$ cat config.mk
export PLATFORM = asap7
export DESIGN_NAME = bounce_step_sequencer
export DESIGN_NICKNAME = d
export VERILOG_FILES = /design/src/rtl/bounce_pkg.sv /design/src/rtl/bounce_step_sequencer_core.sv /design/src/rtl/bounce_step_sequencer.sv
export SDC_FILE = /design/constraint.sdc
export NUM_CORES = 1
export LEC_CHECK = 0
export CAP_MARGIN = 30
export CORE_ASPECT_RATIO = 1.75
export CORE_MARGIN = 1.5
export CORE_UTILIZATION = 50
export CORNER = BC
export DETAILED_ROUTE_END_ITERATION = 12
export DONT_BUFFER_PORTS = 1
export GPL_TIMING_DRIVEN = 1
export PLACE_DENSITY_LB_ADDON = 0.2
export SYNTH_ARGS = -nofsm -noshare
export SYNTH_HDL_FRONTEND = slang
export SYNTH_SLANG_ARGS = --single-unit
export TNS_END_PERCENT = 30
$ cat constraint.sdc
# times in ps, capacitances in fF
create_clock -name clk -period 330 [get_ports clk]
set_input_delay 66 -clock clk [delete_from_list [all_inputs] [get_ports clk]]
set_output_delay 66 -clock clk [all_outputs]
set_load 1 [all_outputs]
$ cat src/rtl/bounce_pkg.sv
// Shared types and constants for the bounce step sequencer.
package bounce_pkg;

    localparam logic [3:0]  VMAX      = 4'd15;
    localparam int unsigned CMD_LEN_W = 4;

    typedef logic [1:0] step_t;

    typedef struct packed {
        step_t                step;
        logic [CMD_LEN_W-1:0] len;
    } cmd_t;

    typedef enum logic {
        IDLE = 1'b0,
        RUN  = 1'b1
    } state_t;

endpackage

$ cat src/rtl/bounce_step_sequencer_core.sv
// Bouncing 4-bit up/down counter: value, direction and end-point dwell.
module bounce_core
    import bounce_pkg::*;
(
    input  logic       clk,
    input  logic       clear_i,
    input  logic       step_en_i,
    input  logic [1:0] step_i,
    output logic [3:0] value_o,
    output logic       dir_down_o,
    output logic       bounce_o,
    output logic       bounce_c
);

    logic [3:0] value_q, value_d;
    logic       dir_down_q, dir_down_d;
    logic       dwell_q, dwell_d;
    logic       bounce_q;
    logic [4:0] sum_c, diff_c;

    // Step rule; 5-bit arithmetic exposes overshoot past either end.
    always_comb begin
        value_d    = value_q;
        dir_down_d = dir_down_q;
        dwell_d    = dwell_q;
        bounce_c   = 1'b0;
        sum_c      = {1'b0, value_q} + {3'b000, step_i};
        diff_c     = {1'b0, value_q} - {3'b000, step_i};
        if (step_en_i && (step_i != 2'd0)) begin
            if (dwell_q) begin
                // Direction already flipped at the end point; this step only pays the dwell.
                dwell_d = 1'b0;
            end else if (!dir_down_q) begin
                if (sum_c < {1'b0, VMAX}) begin
                    value_d = sum_c[3:0];
                end else begin
                    value_d    = VMAX;
                    dir_down_d = 1'b1;
                    dwell_d    = (sum_c == {1'b0, VMAX});
                    bounce_c   = 1'b1;
                end
            end else begin
                if (diff_c[4]) begin
                    value_d    = 4'd0;
                    dir_down_d = 1'b0;
                    bounce_c   = 1'b1;
                end else if (diff_c == 5'd0) begin
                    value_d    = 4'd0;
                    dir_down_d = 1'b0;
                    dwell_d    = 1'b1;
                    bounce_c   = 1'b1;
                end else begin
                    value_d = diff_c[3:0];
                end
            end
        end
    end

    // Counter registers with synchronous clear.
    always_ff @(posedge clk) begin
        if (clear_i) begin
            value_q    <= 4'd0;
            dir_down_q <= 1'b0;
            dwell_q    <= 1'b0;
            bounce_q   <= 1'b0;
        end else begin
            value_q    <= value_d;
            dir_down_q <= dir_down_d;
            dwell_q    <= dwell_d;
            bounce_q   <= bounce_c;
        end
    end

    assign value_o    = value_q;
    assign dir_down_o = dir_down_q;
    assign bounce_o   = bounce_q;

endmodule

$ cat src/rtl/bounce_step_sequencer.sv
// Command FIFO plus IDLE/RUN sequencer that drives the bouncing counter core.
module bounce_step_sequencer #(
    parameter int unsigned DEPTH  = 4,
    parameter int unsigned LEN_W  = 4,
    parameter int unsigned BCNT_W = 8
) (
    input  logic              clk,
    input  logic              rst,
    input  logic              cmd_valid,
    output logic              cmd_ready,
    input  logic [1:0]        cmd_step,
    input  logic [LEN_W-1:0]  cmd_len,
    input  logic              pause,
    input  logic              flush,
    output logic [3:0]        value,
    output logic              dir_down,
    output logic              bounce,
    output logic [BCNT_W-1:0] bounce_cnt,
    output logic              busy,
    output logic              done
);
    import bounce_pkg::*;

    localparam int unsigned PTR_W = $clog2(DEPTH);
    localparam int unsigned CNT_W = PTR_W + 1;

    typedef struct packed {
        step_t            step;
        logic [LEN_W-1:0] len;
    } ent_t;

    ent_t              fifo_q [DEPTH];
    logic [PTR_W-1:0]  wr_ptr_q, rd_ptr_q;
    logic [CNT_W-1:0]  count_q;
    logic              empty_c, full_c, push_c, pop_c;
    ent_t              head_c;

    state_t            state_q, state_d;
    step_t             cur_step_q, cur_step_d;
    logic [LEN_W-1:0]  rem_q, rem_d;
    logic              done_q, done_d;
    logic              step_en_c;
    logic              bounce_c;
    logic [BCNT_W-1:0] bounce_cnt_q;

    assign empty_c   = (count_q == '0);
    assign full_c    = (count_q == CNT_W'(DEPTH));
    assign cmd_ready = !full_c && !flush && !rst;
    assign push_c    = cmd_valid && cmd_ready;
    assign head_c    = fifo_q[rd_ptr_q];

    // Next state: pop on IDLE exit and on retire (back-to-back), freeze on pause.
    always_comb begin
        state_d    = state_q;
        cur_step_d = cur_step_q;
        rem_d      = rem_q;
        done_d     = 1'b0;
        pop_c      = 1'b0;
        step_en_c  = 1'b0;
        if (!flush) begin
            unique case (state_q)
                IDLE: begin
                    if (!empty_c) begin
                        pop_c      = 1'b1;
                        cur_step_d = head_c.step;
                        rem_d      = head_c.len;
                        state_d    = RUN;
                    end
                end
                RUN: begin
                    if (!pause) begin
                        if (rem_q > LEN_W'(1)) begin
                            step_en_c = 1'b1;
                            rem_d     = rem_q - LEN_W'(1);
                        end else begin
                            // rem of 1 takes its last step; rem of 0 retires with no step.
                            step_en_c = (rem_q == LEN_W'(1));
                            done_d    = 1'b1;
                            if (!empty_c) begin
                                pop_c      = 1'b1;
                                cur_step_d = head_c.step;
                                rem_d      = head_c.len;
                            end else begin
                                state_d = IDLE;
                            end
                        end
                    end
                end
                default: state_d = IDLE;
            endcase
        end else begin
            state_d = IDLE;
        end
    end

    // Sequencer registers.
    always_ff @(posedge clk) begin
        if (rst) begin
            state_q      <= IDLE;
            cur_step_q   <= 2'd0;
            rem_q        <= '0;
            done_q       <= 1'b0;
            bounce_cnt_q <= '0;
        end else begin
            state_q    <= state_d;
            cur_step_q <= cur_step_d;
            rem_q      <= rem_d;
            done_q     <= done_d;
            if (bounce_c && (bounce_cnt_q != '1)) begin
                bounce_cnt_q <= bounce_cnt_q + BCNT_W'(1);
            end
        end
    end

    // FIFO pointers and occupancy; flush empties it.
    always_ff @(posedge clk) begin
        if (rst || flush) begin
            wr_ptr_q <= '0;
            rd_ptr_q <= '0;
            count_q  <= '0;
        end else begin
            if (push_c) begin
                wr_ptr_q <= wr_ptr_q + PTR_W'(1);
            end
            if (pop_c) begin
                rd_ptr_q <= rd_ptr_q + PTR_W'(1);
            end
            if (push_c && !pop_c) begin
                count_q <= count_q + CNT_W'(1);
            end else if (!push_c && pop_c) begin
                count_q <= count_q - CNT_W'(1);
            end
        end
    end

    // FIFO storage.
    always_ff @(posedge clk) begin
        if (push_c) begin
            fifo_q[wr_ptr_q] <= '{step: cmd_step, len: cmd_len};
        end
    end

    bounce_core u_core (
        .clk        (clk),
        .clear_i    (rst),
        .step_en_i  (step_en_c),
        .step_i     (cur_step_q),
        .value_o    (value),
        .dir_down_o (dir_down),
        .bounce_o   (bounce),
        .bounce_c   (bounce_c)
    );

    assign bounce_cnt = bounce_cnt_q;
    assign busy       = (state_q == RUN);
    assign done       = done_q;

endmodule

==> impl_metrics.env, run 1 <==
export IMPL_status="complete, no violations"
export IMPL_cts_made_buffers=5
export IMPL_dieArea_sq_um=149.1
export IMPL_final_cell_mix="DFFHQNx1 (56), INVx1 (44), AO21x1 (34)"
export IMPL_hold_violations=0
export IMPL_grt_pass1_wl_microns=1078
export IMPL_post_route_drc_count=0
export IMPL_slowest_stage="DFFHQNx1"
export IMPL_yosysUniqueCellTypes=35
export IMPL_num_vias=2606
export IMPL_avgViaCountPerCell=6.356
export IMPL_place_congestion=0.5690
export IMPL_htreeDepth=2
export IMPL_syn_inst=329
export IMPL_synthAdderAreaFrac=0.009807
export IMPL_root_buffer="BUFx4"
export IMPL_p_per_area_nw_per_um2=12290
export IMPL_portBuffers=0
export IMPL_rsz0062_at_grt="no"
export IMPL_max_cap_violations=0
export IMPL_synth_simple_area_share=0.2529
export IMPL_num_fill_cells=434
export IMPL_syn_nets=342
export IMPL_grt_max_degree=25
export IMPL_ys_seq_elements=56
export IMPL_cts_tree="done"
export IMPL_setup_worst_path_end_class="flop"
export IMPL_drt_iter0_markers=42
export IMPL_cts_resized=0
export IMPL_core_sq_um=81.47
export IMPL_grt_ovfl_total=0
export IMPL_netlist_area_sq_um=41.63
export IMPL_n_antenna_cell=0
export IMPL_detail_route_antenna_nets=0
export IMPL_netlist_area_leader_share=0.3923
export IMPL_die_h_microns=15.07
export IMPL_worstMarginPinSlew_ps=145.4
export IMPL_cp_arrival_ps=308
export IMPL_crit_fanout=11
export IMPL_drive_gt1_frac=0.2391
export IMPL_ios=28
export IMPL_hp_class="input port to flop"
export IMPL_route_m3_wl_microns=366
export IMPL_cts_buffer_depth=2
export IMPL_hold_buffers=0
export IMPL_final_max_slew_viol_count=0
export IMPL_m2Wirelength_microns=233
export IMPL_wl_microns=670
export IMPL_clk_pin_slew_ps=23
export IMPL_cp_cell_sequence="INVx1 > FAx1 > XNOR2x2 > OR4x2 > AO21x1 > AO21x2 > XNOR2x2 > AND2x2"
export IMPL_synth_comb_area_leader="simple AND/OR/NAND/NOR gates"
export IMPL_hold_ws_ps=12.04
export IMPL_slowest_delay_ps=57
export IMPL_start_kind="flop"
export IMPL_synth_seq_area_share=0.3923
export IMPL_critical_path_top_delay_family="flip-flops"
export IMPL_syn_area_per_cell_sq_um=0.1265
export IMPL_route_m4_wl_microns=51
export IMPL_path_buf_inv=1
export IMPL_postCtsSetupRepairBufs=0
export IMPL_ys_warn_count=1
export IMPL_synth_top_area_cell="DFFHQNx1"
export IMPL_num_nets_final=334
export IMPL_std_cell_rows=44
export IMPL_final_common_cell="DFFHQNx1"
export IMPL_cp_required_ps=369
export IMPL_min_period_over_period=0.8165
export IMPL_critPathKind="flop to flop"
export IMPL_dp_hpwl_microns=511.6
export IMPL_p_leak_uw=0.02769
export IMPL_synthTopCellsByArea="DFFHQNx1 (39%), AO21x1 (7.1%), NOR2x1 (6.5%)"
export IMPL_report_power_total_uw=544.3
export IMPL_area_delta_synth_final_pct=6.445
export IMPL_initial_core_util=0.5109
export IMPL_wl_per_cell_microns=1.634
export IMPL_yosys_area_share_xor_xnor=0.04238
export IMPL_skew_ps=3.492
export IMPL_grt_use_total=0.05547
export IMPL_finalSetupViolations=0
export IMPL_die_w_microns=9.897
export IMPL_ir_drop_uv=3637
export IMPL_grt_pass1_vias=2423
export IMPL_clk_latency_ps=46
export IMPL_tns_ps=0
export IMPL_synth_compound_area_frac=0.2235
export IMPL_relSlewSlack=0.5455
export IMPL_crit_top_cell="XNOR2x2"
export IMPL_clock_sinks=56
export IMPL_dr_pass1_iters=2
export IMPL_fmax_ghz=3.711
export IMPL_fin_crit_ps=269.5
==> power by group <==
group	internal, uW	total (uW)	switching (uW)
registers	272	283	10.9
logic	31.7	52.8	21.0
clock network	120	208	88.6
==> cells by family (layout without fill, tap and decap cells) <==
logic type,after synthesis,count (layout)
xor gates and xnor gates,11,11
buffers and inverters,59,52
and+or+nand+nor,114,114
AOI/OAI and AO/OA,87,87
adders and majority gates,2,2
DFF,56,56
==> worst paths after layout <==
kind                          start            end  slack [ps]  depth (start not counted)
setup / recovery  u_core.value_o[1]  bounce_cnt[0]          61                          8
hold reg to reg       bounce_cnt[7]  bounce_cnt[7]          40                          1
hold / removal                  rst  bounce_cnt[7]          12                          1
setup reg to reg  u_core.value_o[1]  bounce_cnt[0]          61                          8
==> area by class of cell <==
cell class / count / area (sq um) / share of cell area
tap: 88 / 2.566 / 0.05791
sequential: 56 / 16.33 / 0.3685
inverter: 44 / 1.925 / 0.04344
clock inverter: 1 / 0.1021 / 0.002303
multi-input combinational: 214 / 22.00 / 0.4965
clock buffer: 7 / 1.385 / 0.03126
==> Yosys cell counts (all sizes together) <==
cell type / count
AOI221: 1
NOR2: 31
OA211: 22
NOR3: 2
XNOR2: 6
AO221: 2
AND4: 4
AND2: 12
DFFHQN: 56
NAND2: 24
AOI211: 3
INV: 44
AND3: 13
OR3: 14
XOR2: 5
OR4: 6
OA21: 11
FA: 2
NAND3: 1
OAI21: 8
AOI21: 4
BUF: 15
OR5: 2
OR2: 5
AO21: 36
==> metrics by stage <==
stage	util	std cells	cell area, sq um	setup slack, ps
after floorplan	-	329	41.63	67.79
after global placement	0.5256	402	42.82	62.24
after detailed placement	0.5256	402	42.82	59.44
after CTS	0.5438	410	44.31	61.28
after global routing	0.5438	410	44.31	53.20
final	0.5438	410	44.31	60.54
==> registers in the layout, indices dropped and copies added (netlist names), 2 cells and up, named ones only <==
signal and count:
fifo_q 24, bounce_cnt 8, rem_q 4, u_core.value_o 4
count_q 3, cur_step_q 2, rd_ptr_q 2, wr_ptr_q 2
==> per-layer routing <==
layer / track usage / share of wire / vias to the layer above
M7: 0 / 0 / -
M6: 0 / 0 / 0
M5: 0.01669 / 0.028 / 0
M4: 0.02248 / 0.076 / 14
M3: 0.1274 / 0.55 / 107
M2: 0.1001 / 0.35 / 1403
M1: - / - / 1082
(Power assumes the default switching activity.)
==> inputs of run 2 (changes only) <==
clock period = 250 ps   (was 330 ps; I/O delays follow)
==> impl_metrics.env, run 2 (synthesis results as in run 1) <==
export IMPL_status="complete, no violations"
export IMPL_n_antenna_cell=0
export IMPL_grt_ovfl_total=0
export IMPL_rsz0062_at_grt="no"
export IMPL_hp_class="input port to flop"
export IMPL_relSlewSlack=0.7982
export IMPL_initial_core_util=0.5109
export IMPL_cts_buffer_depth=2
export IMPL_tns_ps=0
export IMPL_p_leak_uw=0.03191
export IMPL_cp_arrival_ps=282
export IMPL_cts_tree="done"
export IMPL_dieArea_sq_um=149.1
export IMPL_ios=28
export IMPL_final_cell_mix="DFFHQNx1 (55), INVx1 (44), AO21x1 (34)"
export IMPL_ir_drop_uv=4526
export IMPL_cp_required_ps=288
export IMPL_rrSetupSlack_ps=6
export IMPL_die_h_microns=15.07
export IMPL_min_from="rst"
export IMPL_setup_worst_path_end_class="flop"
export IMPL_min_period_over_period=0.9753
export IMPL_placed_area_sq_um=45.11
export IMPL_final_util=0.5784
export IMPL_max_cap_violations=0
export IMPL_critPathKind="flop to flop"
export IMPL_dr_pass1_iters=4
export IMPL_drive_gt1_frac=0.3107
export IMPL_post_place_ws_ps=-2.888
export IMPL_fmax_ghz=4.101
export IMPL_grt_pass1_vias=2687
export IMPL_num_nets_final=366
export IMPL_grt_pass1_wl_microns=1187
export IMPL_wl_microns=730
export IMPL_clock_sinks=56
export IMPL_drt_iter0_markers=54
export IMPL_worstMarginPinSlew_ps=64.57
export IMPL_reg2reg_depth=8
export IMPL_final_area_sq_um=47.12
export IMPL_largest_reg_flops=24
export IMPL_crit_fanout=5
export IMPL_clk_pin_slew_ps=23
export IMPL_wl_per_cell_microns=1.652
export IMPL_grt_use_total=0.06061
export IMPL_final_common_cell="DFFHQNx1"
export IMPL_p_per_area_nw_per_um2=15400
export IMPL_core_sq_um=81.47
export IMPL_die_w_microns=9.897
export IMPL_r2r_end="bounce_cnt[0]"
export IMPL_finalSetupViolations=0
export IMPL_post_route_drc_count=0
export IMPL_std_cell_rows=44
export IMPL_start_kind="flop"
export IMPL_grt_max_degree=19
export IMPL_report_power_total_uw=725.7
export IMPL_worstHoldPathCells=1
export IMPL_root_buffer="BUFx4"
export IMPL_hold_violations=0
export IMPL_regMostFlops="fifo_q"
export IMPL_num_vias=2779
export IMPL_fin_crit_ps=243.8
export IMPL_final_max_slew_viol_count=0
export IMPL_r2r_start="u_core.value_o[0]"
export IMPL_place_congestion=0.5558
export IMPL_avgViaCountPerCell=6.287
export IMPL_dp_hpwl_microns=556.7
export IMPL_htreeDepth=2
export IMPL_portBuffers=0
export IMPL_min_to="u_core.value_o[1]"
export IMPL_area_delta_synth_final_pct=13.20
export IMPL_cts_made_buffers=5
export IMPL_clk_latency_ps=45
export IMPL_skew_ps=3.217
export IMPL_detail_route_antenna_nets=0
export IMPL_finalWorstSetupSlack_ps=6.178
run 2: changes by cell type in the layout (fill, tap and decap cells not counted):
cell,delta
BUFx2,+1
DFFHQNx1,-1
DFFHQNx2,+1
AO21x2,+1
BUFx3,+30
run 2: cell type report:
| cell class | instances | area [sq um] |
|---|---|---|
| Fill cell | 437 | 34.35 |
| Tap cell | 88 | 2.566 |
| Clock inverter | 1 | 0.1021 |
| Inverter | 44 | 1.925 |
| Timing Repair Buffer | 31 | 2.697 |
| Multi-Input combinational cell | 215 | 22.10 |
| Clock buffer | 7 | 1.385 |
| Sequential cell | 56 | 16.34 |
run 2: worst max-delay path by stage:
stage                                 start       endpoint  slack (ps)  cells after the start
after detailed placement      cur_step_q[0]  bounce_cnt[0]          -3                      9
after CTS                     cur_step_q[0]  bounce_cnt[0]         0.5                      9
after global routing      u_core.value_o[0]  bounce_cnt[0]         0.5                      8
after global placement        cur_step_q[0]  bounce_cnt[0]         0.5                      9
after floorplan           u_core.value_o[0]  bounce_cnt[5]          -5                     10
final                     u_core.value_o[0]  bounce_cnt[0]           6                      8
run 2: critical path, stage by stage (launching register included):
cell,delay [ps]
DFFHQNx1,45
OR2x2,23
FAx1,23
XOR2x2,26
OR5x1,34
AO21x2,24
AO21x2,25
XNOR2x2,23
AND2x2,14
run 2: what timing repair did:
action	in CTS	in global routing
hold buffers	1	0
resized for setup	0	1
setup buffers	0	4
hold endpoints to repair	6	0
gates cloned	1	0
pin swaps	2	8
setup endpoints to repair	2	8
run 2: through the flow:
stage	instances	hold WS [ps]
final	442	1.907
after global routing	442	0.5088
after CTS	438	0.7671
after detailed placement	428	40.68
after global placement	428	39.58
after floorplan	329	38.68
run 2: where the power goes:
part           internal [uW]  switching, uW  leakage [uW]
clock                    158            118       0.00138
combinational           46.0           31.0        0.0220
sequential               360           13.5       0.00856
total                    564            162        0.0319
run 2: per-layer routing:
layer	track usage	wire (microns)	vias to the layer above	share of wire
M2	0.1012	249	1511	0.34
M7	0	0	-	0
M4	0.02004	46	21	0.063
M5	0.02052	25	0	0.034
M6	0	0	0	0
M3	0.1477	408	99	0.56
M1	-	-	1148	-
==> inputs of run 3 (changes only) <==
ABC_AREA = 1   (was default)
clock period = 310 ps   (was 250 ps; I/O delays follow)
==> impl_metrics.env, run 3 <==
export IMPL_post_route_drc_count=0
export IMPL_synth_seq_area_share=0.3596
export IMPL_cp_arrival_ps=297
export IMPL_grt_ovfl_total=0
export IMPL_num_vias=2688
export IMPL_area_delta_synth_final_pct=6.003
export IMPL_hold_ws_ps=9.795
export IMPL_cts_resized=0
export IMPL_fin_crit_ps=259.0
export IMPL_n_antenna_cell=0
export IMPL_finalSetupViolations=0
export IMPL_dp_hpwl_microns=580.6
export IMPL_min_period_over_period=0.8356
export IMPL_num_fill_cells=485
export IMPL_ys_seq_elements=56
export IMPL_clk_latency_ps=45
export IMPL_route_m4_wl_microns=40
export IMPL_status="complete, no violations"
export IMPL_skew_ps=2.797
export IMPL_hold_buffers=0
export IMPL_synth_top_area_cell="DFFHQNx1"
export IMPL_cp_required_ps=348
export IMPL_htreeDepth=2
export IMPL_yosysUniqueCellTypes=32
export IMPL_syn_nets=366
export IMPL_crit_top_cell="INVx1"
export IMPL_hp_class="input port to flop"
export IMPL_ios=28
export IMPL_max_cap_violations=0
export IMPL_final_cell_mix="DFFHQNx1 (56), NOR2x1 (46), AO21x1 (39)"
export IMPL_avgViaCountPerCell=6.068
export IMPL_grt_max_degree=18
export IMPL_slowest_stage="DFFHQNx1"
export IMPL_slowest_delay_ps=53
export IMPL_path_buf_inv=3
export IMPL_initial_core_util=0.5092
export IMPL_fmax_ghz=3.861
export IMPL_cts_tree="done"
export IMPL_final_util=0.5397
export IMPL_num_nets_final=363
export IMPL_p_per_area_nw_per_um2=11730
export IMPL_grt_use_total=0.05952
export IMPL_clk_pin_slew_ps=23
export IMPL_critPathKind="flop to flop"
export IMPL_final_max_slew_viol_count=0
export IMPL_cts_buffer_depth=2
export IMPL_p_leak_uw=0.02956
export IMPL_grt_pass1_vias=2598
export IMPL_synthArstFlopShare=0
export IMPL_wl_microns=733
export IMPL_drt_iter0_markers=48
export IMPL_syn_inst=353
export IMPL_ir_drop_uv=3978
export IMPL_placedCellCount=435
export IMPL_postCtsSetupRepairBufs=0
export IMPL_m2Wirelength_microns=236
export IMPL_synthTopCellsByArea="DFFHQNx1 (36%), NOR2x1 (8.9%), AO21x1 (7.5%)"
export IMPL_ys_flop_type="DFFHQNx1"
export IMPL_route_m3_wl_microns=427
export IMPL_yosysMostFrequentCell="DFFHQNx1"
export IMPL_final_cells=443
export IMPL_netlist_area_leader_share=0.3596
export IMPL_core_sq_um=89.20
export IMPL_clock_sinks=56
export IMPL_synth_common_cells="DFFHQNx1 (56), NOR2x1 (46), AO21x1 (39)"
export IMPL_worstMarginPinSlew_ps=84.70
export IMPL_place_congestion=0.5290
export IMPL_cts_made_buffers=5
export IMPL_regMostFlops="fifo_q"
export IMPL_netlist_area_sq_um=45.42
export IMPL_rsz0062_at_grt="no"
export IMPL_die_w_microns=10.20
export IMPL_grt_pass1_wl_microns=1212
export IMPL_detail_route_antenna_nets=0
export IMPL_root_buffer="BUFx4"
export IMPL_ys_warn_count=1
export IMPL_cp_cell_sequence="INVx1 > NAND2x1 > FAx1 > INVx1 > NOR2x1 > AND3x1 > INVx1 > NAND2x1 > OAI21x1 > OA21x2 > NOR2x1"
export IMPL_syn_area_per_cell_sq_um=0.1287
export IMPL_dr_pass1_iters=2
export IMPL_largest_reg_flops=24
export IMPL_setup_worst_path_end_class="flop"
export IMPL_relSlewSlack=0.7353
export IMPL_portBuffers=0
export IMPL_hold_violations=0
export IMPL_die_h_microns=15.61
export IMPL_drive_gt1_frac=0.1994
export IMPL_std_cell_rows=46
export IMPL_wl_per_cell_microns=1.655
export IMPL_tns_ps=0
export IMPL_final_common_cell="DFFHQNx1"
export IMPL_critical_path_top_delay_family="simple AND/OR/NAND/NOR gates"
export IMPL_start_kind="flop"
export IMPL_report_power_total_uw=564.8
export IMPL_crit_fanout=8
export IMPL_dieArea_sq_um=159.3
run 3: path summary, 6_finish.rpt:
kind,from,to,slack (ps),cells after the start
worst max register to register,u_core.value_o[0],bounce_cnt[2],51,11
worst max-delay path,u_core.value_o[0],bounce_cnt[2],51,11
worst min register to register,rd_ptr_q[1],flop,45,1
worst min-delay path,rst,bounce_cnt[4],10,1
run 3: cell families after synthesis:
group / synth area share
and+or+nand+nor: 0.2806
adders and majority gates: 0.008989
xor gates and xnor gates: 0.04623
buffers and inverters: 0.07063
DFF: 0.3596
AOI/OAI and AO/OA: 0.2340
run 3: through the flow:
| step | area [sq um] | worst slack [ps] |
|---|---|---|
| 3_3_place_gp | 46.89 | 53.07 |
| 5_1_grt | 48.14 | 42.09 |
| 6_report | 48.14 | 50.98 |
| 3_5_place_dp | 46.89 | 48.84 |
| 2_1_floorplan | 45.42 | 66.87 |
| 4_1_cts | 48.14 | 51.01 |
run 3: final cells by class:
type,instances,area [sq um],share of cell area
inverters,41,1.910,0.03967
well taps,92,2.683,0.05572
flip-flops and latches,56,16.33,0.3392
clock buffers,7,1.181,0.02453
multi-input cells,245,25.88,0.5376
repair buffers,1,0.08748,0.001817
clock inverters,1,0.07290,0.001514
run 3: metal layers:
layer	vias up	share of wire	global-route usage
M4	23	0.055	0.01774
M1	1135	-	-
M2	1452	0.32	0.1008
M5	0	0.038	0.01985
M7	-	0	0
M6	0	0	0
M3	78	0.58	0.1450
run 3: report_power, final:
group          leakage (uW)  switching (uW)  internal, uW
sequential          0.00852            12.6           292
clock               0.00111            90.4           105
combinational        0.0199            30.6          33.8
